`config.mk`:
```
export PLATFORM = asap7
export DESIGN_NAME = mem_port_arbiter
export DESIGN_NICKNAME = d
export VERILOG_FILES = /design/src/rtl/mem_arb_pkg.sv /design/src/rtl/mem_arb_rr_pick.sv /design/src/rtl/mem_port_arbiter.sv
export SDC_FILE = /design/constraint.sdc
export NUM_CORES = 1
export LEC_CHECK = 0
export ABC_AREA = 1
export BUFFER_PORTS_ARGS = -buffer_cell BUFx2_ASAP7_75t_R
export CORE_MARGIN = 1
export CORE_UTILIZATION = 54
export CORNER = BC
export DETAILED_ROUTE_END_ITERATION = 6
export HOLD_SLACK_MARGIN = 2.0
export PLACE_DENSITY = 0.91
export SETUP_SLACK_MARGIN = 2.0
export SYNTH_ARGS = -nofsm -noshare
export SYNTH_HDL_FRONTEND = slang
export SYNTH_SLANG_ARGS = --single-unit
export TNS_END_PERCENT = 5
```
`constraint.sdc`:
```
# times in ps, capacitances in fF
create_clock -name clk -period 500 [get_ports clk]
set_input_delay 50 -clock clk [delete_from_list [all_inputs] [get_ports clk]]
set_output_delay 50 -clock clk [all_outputs]
set_load 1 [all_outputs]
```
`src/rtl/mem_arb_pkg.sv`:
```
// Shared encodings and sizes for the two-port memory arbiter.
package mem_arb_pkg;

  typedef enum logic [1:0] {
    IDLE   = 2'b00,
    ACCESS = 2'b01,
    DONE   = 2'b10
  } arb_state_t;

  localparam logic PORT_CPU = 1'b0;
  localparam logic PORT_DMA = 1'b1;

  // Latency counter width; MEM_LAT up to 15 fits.
  localparam int CNT_W = 4;

endpackage

```
`src/rtl/mem_arb_rr_pick.sv`:
```
// Combinational 2-way round-robin picker: a lone requester wins,
// on a tie the port that did not win last time gets the grant.
module mem_arb_rr_pick
  import mem_arb_pkg::*;
(
  input  logic [1:0] req,
  input  logic       last_grant,
  output logic       winner,
  output logic       any_req
);

  // Pick the winner from the current request pair and the previous owner
  always_comb begin
    any_req = |req;
    if (req[PORT_CPU] && req[PORT_DMA]) winner = ~last_grant;
    else if (req[PORT_DMA])             winner = PORT_DMA;
    else                                winner = PORT_CPU;
  end

endmodule

```
`src/rtl/mem_port_arbiter.sv`:
```
// Shares one unified memory between the CPU (port 0) and the DMA/loader
// (port 1). One access in flight, fixed latency, all outputs registered.
module mem_port_arbiter
  import mem_arb_pkg::*;
#(
  parameter int ADDR_W  = 32,
  parameter int DATA_W  = 32,
  parameter int MEM_LAT = 2
) (
  input  logic              clk,
  input  logic              rst,
  input  logic              cpu_req,
  input  logic              cpu_we,
  input  logic [ADDR_W-1:0] cpu_addr,
  input  logic [DATA_W-1:0] cpu_wdata,
  output logic              ack_cpu,
  input  logic              dma_req,
  input  logic              dma_we,
  input  logic [ADDR_W-1:0] dma_addr,
  input  logic [DATA_W-1:0] dma_wdata,
  output logic              ack_dma,
  output logic [DATA_W-1:0] rdata,
  output logic              grant,
  output logic              busy,
  output logic              mem_read,
  output logic              mem_write,
  output logic [ADDR_W-1:0] mem_addr,
  output logic [DATA_W-1:0] mem_wdata,
  input  logic [DATA_W-1:0] mem_rdata
);

  localparam logic [CNT_W-1:0] CNT_INIT = CNT_W'(MEM_LAT - 1);

  arb_state_t       state_q, state_d;
  logic [CNT_W-1:0] cnt_q, cnt_d;
  logic             last_grant_q, last_grant_d;
  logic             winner, any_req;

  logic              ack_cpu_d, ack_dma_d, grant_d, busy_d;
  logic              mem_read_d, mem_write_d;
  logic [ADDR_W-1:0] mem_addr_d;
  logic [DATA_W-1:0] mem_wdata_d, rdata_d;

  mem_arb_rr_pick u_pick (
    .req        ({dma_req, cpu_req}),
    .last_grant (last_grant_q),
    .winner     (winner),
    .any_req    (any_req)
  );

  // State, counter and round-robin history; reset aborts any access
  always_ff @(posedge clk) begin
    if (!rst) begin
      state_q      <= IDLE;
      cnt_q        <= '0;
      last_grant_q <= PORT_DMA;   // so the CPU wins the first tie
    end else begin
      state_q      <= state_d;
      cnt_q        <= cnt_d;
      last_grant_q <= last_grant_d;
    end
  end

  // Next-state: grant from IDLE, count out the latency, one DONE cycle
  always_comb begin
    state_d      = state_q;
    cnt_d        = cnt_q;
    last_grant_d = last_grant_q;
    case (state_q)
      IDLE: begin
        if (any_req) begin
          state_d      = ACCESS;
          cnt_d        = CNT_INIT;
          last_grant_d = winner;
        end
      end
      ACCESS: begin
        if (cnt_q == '0) state_d = DONE;
        else             cnt_d   = cnt_q - CNT_W'(1);
      end
      DONE:    state_d = IDLE;
      default: state_d = IDLE;
    endcase
  end

  // Next values of the registered outputs; command fields hold unless granted
  always_comb begin
    ack_cpu_d   = 1'b0;
    ack_dma_d   = 1'b0;
    grant_d     = grant;
    mem_read_d  = mem_read;
    mem_write_d = mem_write;
    mem_addr_d  = mem_addr;
    mem_wdata_d = mem_wdata;
    rdata_d     = rdata;
    busy_d      = (state_d != IDLE);
    case (state_q)
      IDLE: begin
        if (any_req) begin
          // Latch the winner's command; later input changes cannot disturb it
          grant_d     = winner;
          mem_addr_d  = (winner == PORT_DMA) ? dma_addr  : cpu_addr;
          mem_wdata_d = (winner == PORT_DMA) ? dma_wdata : cpu_wdata;
          mem_write_d = (winner == PORT_DMA) ? dma_we    : cpu_we;
          mem_read_d  = ~mem_write_d;
        end
      end
      ACCESS: begin
        if (cnt_q == '0) begin
          // Memory data is valid in this last strobe cycle
          if (mem_read) rdata_d = mem_rdata;
          mem_read_d  = 1'b0;
          mem_write_d = 1'b0;
        end
      end
      DONE: begin
        ack_cpu_d = (grant == PORT_CPU);
        ack_dma_d = (grant == PORT_DMA);
      end
      default: ;
    endcase
  end

  // Output registers
  always_ff @(posedge clk) begin
    if (!rst) begin
      ack_cpu   <= 1'b0;
      ack_dma   <= 1'b0;
      grant     <= 1'b0;
      busy      <= 1'b0;
      mem_read  <= 1'b0;
      mem_write <= 1'b0;
      mem_addr  <= '0;
      mem_wdata <= '0;
      rdata     <= '0;
    end else begin
      ack_cpu   <= ack_cpu_d;
      ack_dma   <= ack_dma_d;
      grant     <= grant_d;
      busy      <= busy_d;
      mem_read  <= mem_read_d;
      mem_write <= mem_write_d;
      mem_addr  <= mem_addr_d;
      mem_wdata <= mem_wdata_d;
      rdata     <= rdata_d;
    end
  end

endmodule

```
== Yosys cells after proc, flatten, opt, wreduce, memory -nomap -nowiden ==
Index checks and enable logic that the tools add are counted.
Storage, ports and cells
  bits in registers: 109
  output and inout bits: 102
  logic and storage cells: 48
  bits of input ports: 166
Cells by class
  add/subtract/negate cells: 1
  reduce and logical (&&, ||, !) cells: 11
  eq/ne operators: 5
  mux-type cells: 16
  bitwise gates (word level): 3
Operators with widths (count)
  $mux W32: 2
  $reduce_and A3 Y1: 3
  $mux W4: 2
  $pmux W4 S2: 1
  $mux W1: 6
  $ne A2 B2 Y1 const B: 3
  $logic_not A4 Y1: 1
  $mux W2: 2
  $pmux W1 S2: 2
  $pmux W2 S2: 1
  $reduce_and A2 Y1: 2
  $reduce_bool A2 Y1: 2
  $sub A4 B1 Y4 const B: 1
  $not A1 Y1: 3
  $eq A2 B1 Y1 const B: 1
  $eq A2 B2 Y1 const B: 1
  $logic_not A2 Y1: 1
  $reduce_or A2 Y1: 1
  $logic_and A1 B1 Y1: 1

== Depth between registers and ports, before layout ==
Gate-level depths: netlist of the first run.
  depth after elaboration: 6
  mapped depth: 7

== Hierarchy ==
From an unflattened synthesis of the first run, not the netlist that was laid out.
Unflattened totals
  cells, all modules: 659
  area total of the unflattened synthesis: 83.062 sq um
By module, submodules not included
  mem_port_arbiter: area an instance 82.800 sq um, seq. area each 31.784 sq um, times used 1, cells an instance 656
  mem_arb_rr_pick: area an instance 0.262 sq um, seq. area each 0.000 sq um, times used 1, cells an instance 3

== Worst setup path after synthesis of the first run ==
Ideal clock, no wire load.
  kind: register to register
  start point: register state_q[0]
  end point: register cnt_q[3]
  arrival: 155.4 ps
  slack: 329.3 ps
  required time: 484.6 ps
  stages on the path, launching flop included: 7
  buffers on the path: 2
  library setup time: 15.4 ps
  path through: DFFHQNx1 NAND2x2 NOR2x2 INVx4 BUFx12f BUFx12f AND4x1
On the way
  word-level cells in the longest chain between the ends: 3
RTL lines
  from (decl): line mem_port_arbiter.sv:34  | arb_state_t state_q, state_d;
  from (signal assigned): line mem_port_arbiter.sv:58  | state_q <= state_d;
  $eq A2 B1 Y1 or $logic_not A2 Y1 (tied branches): line mem_port_arbiter.sv:69  | case (state_q)
  $ne A2 B2 Y1 (no line) or $reduce_bool A2 Y1 (tied branches)
  $reduce_and A3 Y1 (no line)
  to (signal assigned): line mem_port_arbiter.sv:59  | cnt_q <= cnt_d;
  to (decl): line mem_port_arbiter.sv:35  | logic [CNT_W-1:0] cnt_q, cnt_d;
Several ways; a longest one is shown, not always the timed one.
A chain may end at the register's enable or synchronous reset.

== Worst setup path after layout of the first run ==
  start point: register state_q[0]
  end point: register mem_addr[26]
On the way
  word-level cells in the longest chain between the ends: 2
RTL lines
  $logic_not A2 Y1: line mem_port_arbiter.sv:97  | case (state_q)
  $reduce_and A2 Y1 (no line)
  to (signal assigned): line mem_port_arbiter.sv:143  | mem_addr <= mem_addr_d;
  to (decl): line mem_port_arbiter.sv:27  | output logic [ADDR_W-1:0] mem_addr,
No other way between the ends.

==> results.md, run 1 <==
* Status: complete, but fails checks
* Failing checks: max-slew violations
* Finished Cell Area at 102 um^2
* CTS max path bufs at 2
* Post-DR vias/cell at 6.22
* Share of the synthesized area in the top cell type at 0.389
* Ports at 268
* Max_cap viols at 0
* Power Density at 9010 nW/um^2
* Bufs and invs on worst path at 1
* M4 usage at 0.0625
* Area growth syn-to-layout at 24.6%
* Most common cell in the synthesized netlist: AOI21x1
* Largest net degree at the start of global routing at 135
* CTS tree: done
* Busiest grt layer: M2
* ANT nets after route at 0
* Number of buffers created by CTS at 9
* Routing usage on M3 at 0.185
* IO Port Bufs at 267
* Relative slew slack at -0.434
* Synth Flop Type: DFFHQNx1
* Dominant cell type by area after synthesis: DFFHQNx1
* Syn Std Cell Area at 81.8 um^2
* Max IR drop VDD at 2.76 mV
* Core area at 149 um^2
* Hold Crit Class: in2reg
* Placed cell areas at 100 um^2
* Net Count, Synth at 834
* DIE AREA at 205 um^2
* Setup violations, final at 0
* RSZ-0062 raised after global routing: false
* Nets at 1,070
* Crit share post-route at 0.699
* Root Buffer Master: BUFx4
* Hold-fix buffers, CTS at 0
* CTS sink count at 109
* Arrival time worst endpoint at 389 ps
* Slew Limit Fails at 91
* Max incr delay on CP at 65 ps
* Post-Syn Area per Cell at 0.122 um^2
* N_diodes at 0
* Global-route wire length before repair at 2900 um
* Most frequent cells after synthesis: 134 x AOI21x1, 112 x INVx1, 109 x DFFHQNx1
* Average wire per standard cell at 1.78 um
* Detailed Route WL at 1780 um
* Via count at 6,210
* Tot Pwr at 0.918 mW
* Ys async rst share at 0
* Seq. cell area at 31.8 um^2
* Yosys warning total at 1
* H-Tree Depth at 3
* DP HPWL at 1360 um
* GRT Overall Usage at 0.107
* Synth unique cells at 21
* Gr ovfl total at 0
* Crit-path leading delay family: compound AO/OA/AOI/OAI gates
* Fin. Hold Viols at 0
* Skew final at 2.91 ps
* Vias in the first global route at 6,170
* Max Freq at 2860 MHz
* Crit-path cells: NAND2x2, NOR2x2, INVx4, AO21x1, AOI21x1
* Residual DRC at 0
* CP startpoint kind: flip-flop
* Std-Cell Rows at 45
* Clock latency on the worst-skew pair at 49 ps
* Worst-margin pin slew at 459 ps
* Area of the multi-input gates at 40.6 um^2
* Filler Cell Count at 757
* Yosys reg bits at 109
* Setup Buffers After CTS at 0
* CP Max Fanout at 134
* Die X at 14.3 um
* First-pass DRT Iterations at 3
* Final TNS setup at 0 ps
* Post-Synthesis Cells at 668
* Gp weighted congestion at 0.572
* Initial DRC Count at 161
* Leak Pwr at 55.3 nW
* Worst path required time at 539 ps
* Crit Path Category: reg2reg
* Sequential share of the synthesized area at 0.389
* Initial Utilization at 0.549
* Synth area leaders: DFFHQNx1 39%, AOI21x1 19%, AO21x1 7.4%
* Clock Pin Slew Worst Setup and Hold Paths at 24 ps
* CP max stage cell: AO21x1
* M2 Use GR at 0.228
* Cts repair resizes at 0
* Share of cells above drive strength 1 at 0.366
* Tmin final at 350 ps
* CP endpoint kind: flip-flop
* Die Y at 14.3 um
* Flop2flop setup slack at 150 ps
worst paths after layout:
| path | endpoint | cells past startpoint | start |
|---|---|---|---|
| worst max-delay path | mem_addr[26] | 5 | state_q[0] |
| worst min register to register | ack_cpu | 1 | grant |
| worst max register to register | mem_addr[26] | 5 | state_q[0] |
| worst min-delay path | mem_addr[20] | 3 | cpu_addr[20] |
cell families (layout without fill, tap and decap cells):
family / after synthesis / count (layout) / share of synthesized area
compound gates: 242 / 242 / 0.320
buf+inv: 160 / 400 / 0.114
simple gates: 157 / 157 / 0.176
flops: 109 / 109 / 0.389
per-stage QoR:
step / worst slack, ps / util / std cells / hold slack (ps)
4_1_cts: 221 / 0.684 / 998 / 10.4
3_5_place_dp: 167 / 0.672 / 983 / 39.5
5_1_grt: 199 / 0.684 / 998 / 8.66
3_3_place_gp: 167 / 0.671 / 982 / 38.5
6_report: 150 / 0.684 / 998 / 11.7
2_1_floorplan: 329 / - / 668 / 37.4
routing by layer:
metal	up-vias	routed length [um]
M7	-	0
M6	0	0
M5	0	142
M4	139	248
M3	414	753
M2	3089	632
M1	2568	-
state kept, by name (all words and copies together) (netlist names):
name,count
rdata,32
mem_wdata,32
grant,1
state_q,2
ack_cpu,1
cnt_q,4
busy,1
last_grant_q,1
mem_read,1
ack_dma,1
mem_write,1
mem_addr,32
worst reg2reg max path, stage delays in order, from the launching register on:
cell and delay (ps):
DFFHQNx1 56, NAND2x2 13, NOR2x2 20, INVx4 40, AO21x1 199, AOI21x1 11
placed cells by master, fill, tap and decap left out, drive strengths merged:
| cell type | instances |
|---|---|
| BUF | 282 |
| AND2 | 36 |
| OA21 | 1 |
| OAI21 | 38 |
| NOR2 | 44 |
| NAND3 | 3 |
| AOI21 | 134 |
| AO21 | 69 |
| DFFHQN | 109 |
| AND4 | 3 |
| NAND2 | 71 |
| INV | 118 |
where the power goes:
group          total [mW]  internal (mW)  switching (mW)
Combinational       0.321          0.162           0.159
Sequential          0.408          0.385          0.0228
Clock               0.189         0.0762           0.113
layout make-up:
cell class,instances,share of cell area
Tap cell,90,0.0258
Timing Repair Buffer,271,0.197
Multi-Input combinational cell,399,0.399
Clock buffer,11,0.0136
Inverter,114,0.0497
Clock inverter,4,0.00358
Sequential cell,109,0.312
Note: power is estimated with default switching activity, not from simulation.
==> run 2: changes to the inputs <==
- CORE_UTILIZATION: 54 -> 45
- PLACE_DENSITY: 0.91 -> 0.81
- clock period: 500 -> 310 ps (I/O delays scaled with it)
==> run 2 against run 1 <==
  * Highest routed layer unchanged
  * The flow now finishes without violations
  * Via count increased by 13%
  * Critical endpoint is now mem_addr[20]
  * Largest power group unchanged
  * First-iteration DRC count decreased by 0.62%
  * Non-clock buffer count increased by 172
  * Critical path type unchanged
  * Utilization decreased by 3.7 points
==> results.md, run 2 (same netlist as run 1, synthesis figures left out) <==
* H-Tree Depth at 3 (unchanged)
* IO Port Bufs at 267 (unchanged)
* GRT Overall Usage at 0.103 (-0.00378)
* Number of buffers created by CTS at 9 (unchanged)
* Relative slew slack at 0.596 (+1.03)
* Placed cell areas at 101 um^2 (+1.1%)
* Hold-fix buffers, CTS at 163 (+163)
* Die Y at 15.5 um (+8.2%)
* Nets at 1,242 (+16%)
* Via count at 7,042 (+13%)
* CTS tree: done
* Max incr delay on CP at 56 ps (-9 ps)
* WL M4 at 214 um (-14%)
* Net Sw Frac at 0.330 (+0.00910)
* Sequential Power Share at 0.433 (-0.012)
* Max IR drop VDD at 4.08 mV (+48%)
* Leak Pwr at 63.7 nW (+15%)
* Skew final at 3.14 ps (+0.229 ps)
* Crit path from: state_q[0]
* Residual DRC at 0 (unchanged)
* CTS sink count at 109 (unchanged)
* CTS max path bufs at 2 (unchanged)
* M3 Wirelength at 918 um (+22%)
* RSZ-0062 raised after global routing: false
* Flop2flop setup slack at 75 ps (-76 ps)
* M2 wire length at 719 um (+14%)
* N_diodes at 0 (unchanged)
* Cts repair resizes at 0 (unchanged)
* CP endpoint kind: flip-flop
* Hold Path End: rdata[5]
* Terminus of the critical flop-to-flop path: mem_addr[20]
* Average wire per standard cell at 1.72 um (-3.4%)
* Initial Utilization at 0.460 (-0.0893)
* Internal power at 1.02 mW (+64%)
* Detailed Route WL at 2030 um (+14%)
* CP Max Fanout at 48 (-64%)
* P_sw at 0.502 mW (+71%)
* DIE AREA at 240 um^2 (+17%)
* Clock Pin Slew Worst Setup and Hold Paths at 24 ps (about the same)
* Power Density at 13,200 nW/um^2 (+47%)
* Biggest regs: mem_addr (32), mem_wdata (32), rdata (32)
* Worst-margin pin slew at 129 ps (-330 ps)
* WHS Path Cells at 4 (+1)
* DP HPWL at 1420 um (+4.6%)
* Max_cap viols at 0 (unchanged)
* Share of cells above drive strength 1 at 0.467 (+0.102)
* Gp weighted congestion at 0.561 (-1.9%)
* CP max stage cell: DFFHQNx1
* Final TNS setup at 0 ps (unchanged)
* Crit-path leading delay family: buffers and inverters
* ANT nets after route at 0 (unchanged)
* Arrival time worst endpoint at 279 ps (-110 ps)
* CP startpoint kind: flip-flop
* Finished Cell Area at 115 um^2 (+13%)
* Ports at 268 (unchanged)
* Std-Cell Rows at 49 (+8.9%)
* Worst path required time at 353 ps (-186 ps)
* Vias in the first global route at 7,061 (+14%)
* Post-DR vias/cell at 5.97 (-4.0%)
* Most frequent cells in the layout: 433 x BUFx2, 134 x AOI21x1, 111 x INVx1
* Clock latency on the worst-skew pair at 49 ps (about the same)
* Crit share post-route at 0.760 (+0.0604)
* Area growth syn-to-layout at 40.7%
* Crit Path Category: reg2reg
* Min-delay src: mem_rdata[5]
* Most common cell after layout, fill and taps aside: BUFx2
* Slew Limit Fails at 0 (-100%)
* Core area at 178 um^2 (+19%)
* Gr ovfl total at 0 (unchanged)
* R2r startpoint: state_q[0]
* Status: finished, final reports clean
* Gate power share at 0.361 (+0.011)
* Global-route wire length before repair at 3250 um (+12%)
* Max Freq at 4250 MHz (+48%)
* Hold Crit Class: in2reg
* Root Buffer Master: BUFx4
* Fin. Hold Viols at 0 (unchanged)
* First-pass DRT Iterations at 3 (unchanged)
* Power share of the clock group at 0.207 (about the same)
* Setup Buffers After CTS at 0 (unchanged)
* Bufs and invs on worst path at 3 (+2)
* Largest net degree at the start of global routing at 52 (-61%)
* Die X at 15.5 um (+8.2%)
* FF-to-FF path depth at 7 (+2)
* Tmin final at 235 ps (-114 ps)
* Setup violations, final at 0 (unchanged)
* Initial DRC Count at 160 (-0.62%)
* Crit-path cells: NAND2x2, NOR2x2, INVx4, BUFx6f, AO21x1, AOI21x1, BUFx2
[run 2: cell types whose count changed in the layout (fill, tap and decap cells not counted)]
| cell | previous run | this run |
|---|---|---|
| BUFx3 | 2 | 5 |
| BUFx12 | 3 | 0 |
| BUFx24 | 0 | 1 |
| INVx5 | 1 | 2 |
| BUFx2 | 267 | 433 |
| BUFx6f | 1 | 7 |
| INVx6 | 1 | 0 |
[run 2: power groups by stage]
stage,combinational (mW),sequential [mW],clock (mW)
3_5_place_dp,0.471,0.679,0
6_report,0.549,0.658,0.315
2_1_floorplan,0.345,0.674,0
3_3_place_gp,0.467,0.679,0
4_1_cts,0.546,0.658,0.319
5_1_grt,0.576,0.662,0.332
[run 2: worst register-to-register path: stages, from the launching register on]
cell and delay (ps):
DFFHQNx1 56, NAND2x2 12, NOR2x2 20, INVx4 36, BUFx6f 43, AO21x1 38, AOI21x1 10, BUFx2 14
[run 2: cell type report]
class,instances,area [um^2]
Fill cell,866,62.8
Multi-Input combinational cell,399,40.6
Clock buffer,12,1.50
Inverter,114,5.06
Clock inverter,4,0.350
Tap cell,98,2.86
Sequential cell,109,31.8
Timing Repair Buffer,443,32.9
[run 2: worst max path at each step]
stage | to | depth (start not counted)
after floorplan | cnt_q[3] | 6
after global placement | mem_addr[26] | 6
after detailed placement | mem_addr[22] | 6
after CTS | mem_addr[23] | 7
after global routing | mem_addr[8] | 7
final | mem_addr[20] | 7
[run 2: metrics by stage]
step | util | std cells | hold slack (ps) | total power, mW | setup WS [ps]
after floorplan | - | 668 | 33.6 | 1.02 | 139
after global placement | 0.569 | 999 | 39.5 | 1.15 | 91.9
after detailed placement | 0.569 | 999 | 39.1 | 1.15 | 90.5
after CTS | 0.646 | 1178 | 2.91 | 1.52 | 79.1
after global routing | 0.647 | 1179 | 2.28 | 1.57 | 59.7
final | 0.647 | 1179 | 4.13 | 1.52 | 74.5
[run 2: per-layer routing]
layer  up-vias  track usage  share of wire
M4         187       0.0386           0.11
M5           0       0.0563          0.085
M6           0            0              0
M3         462        0.195           0.45
M7           -            0              0
M1        2913            -              -
M2        3480        0.219           0.35
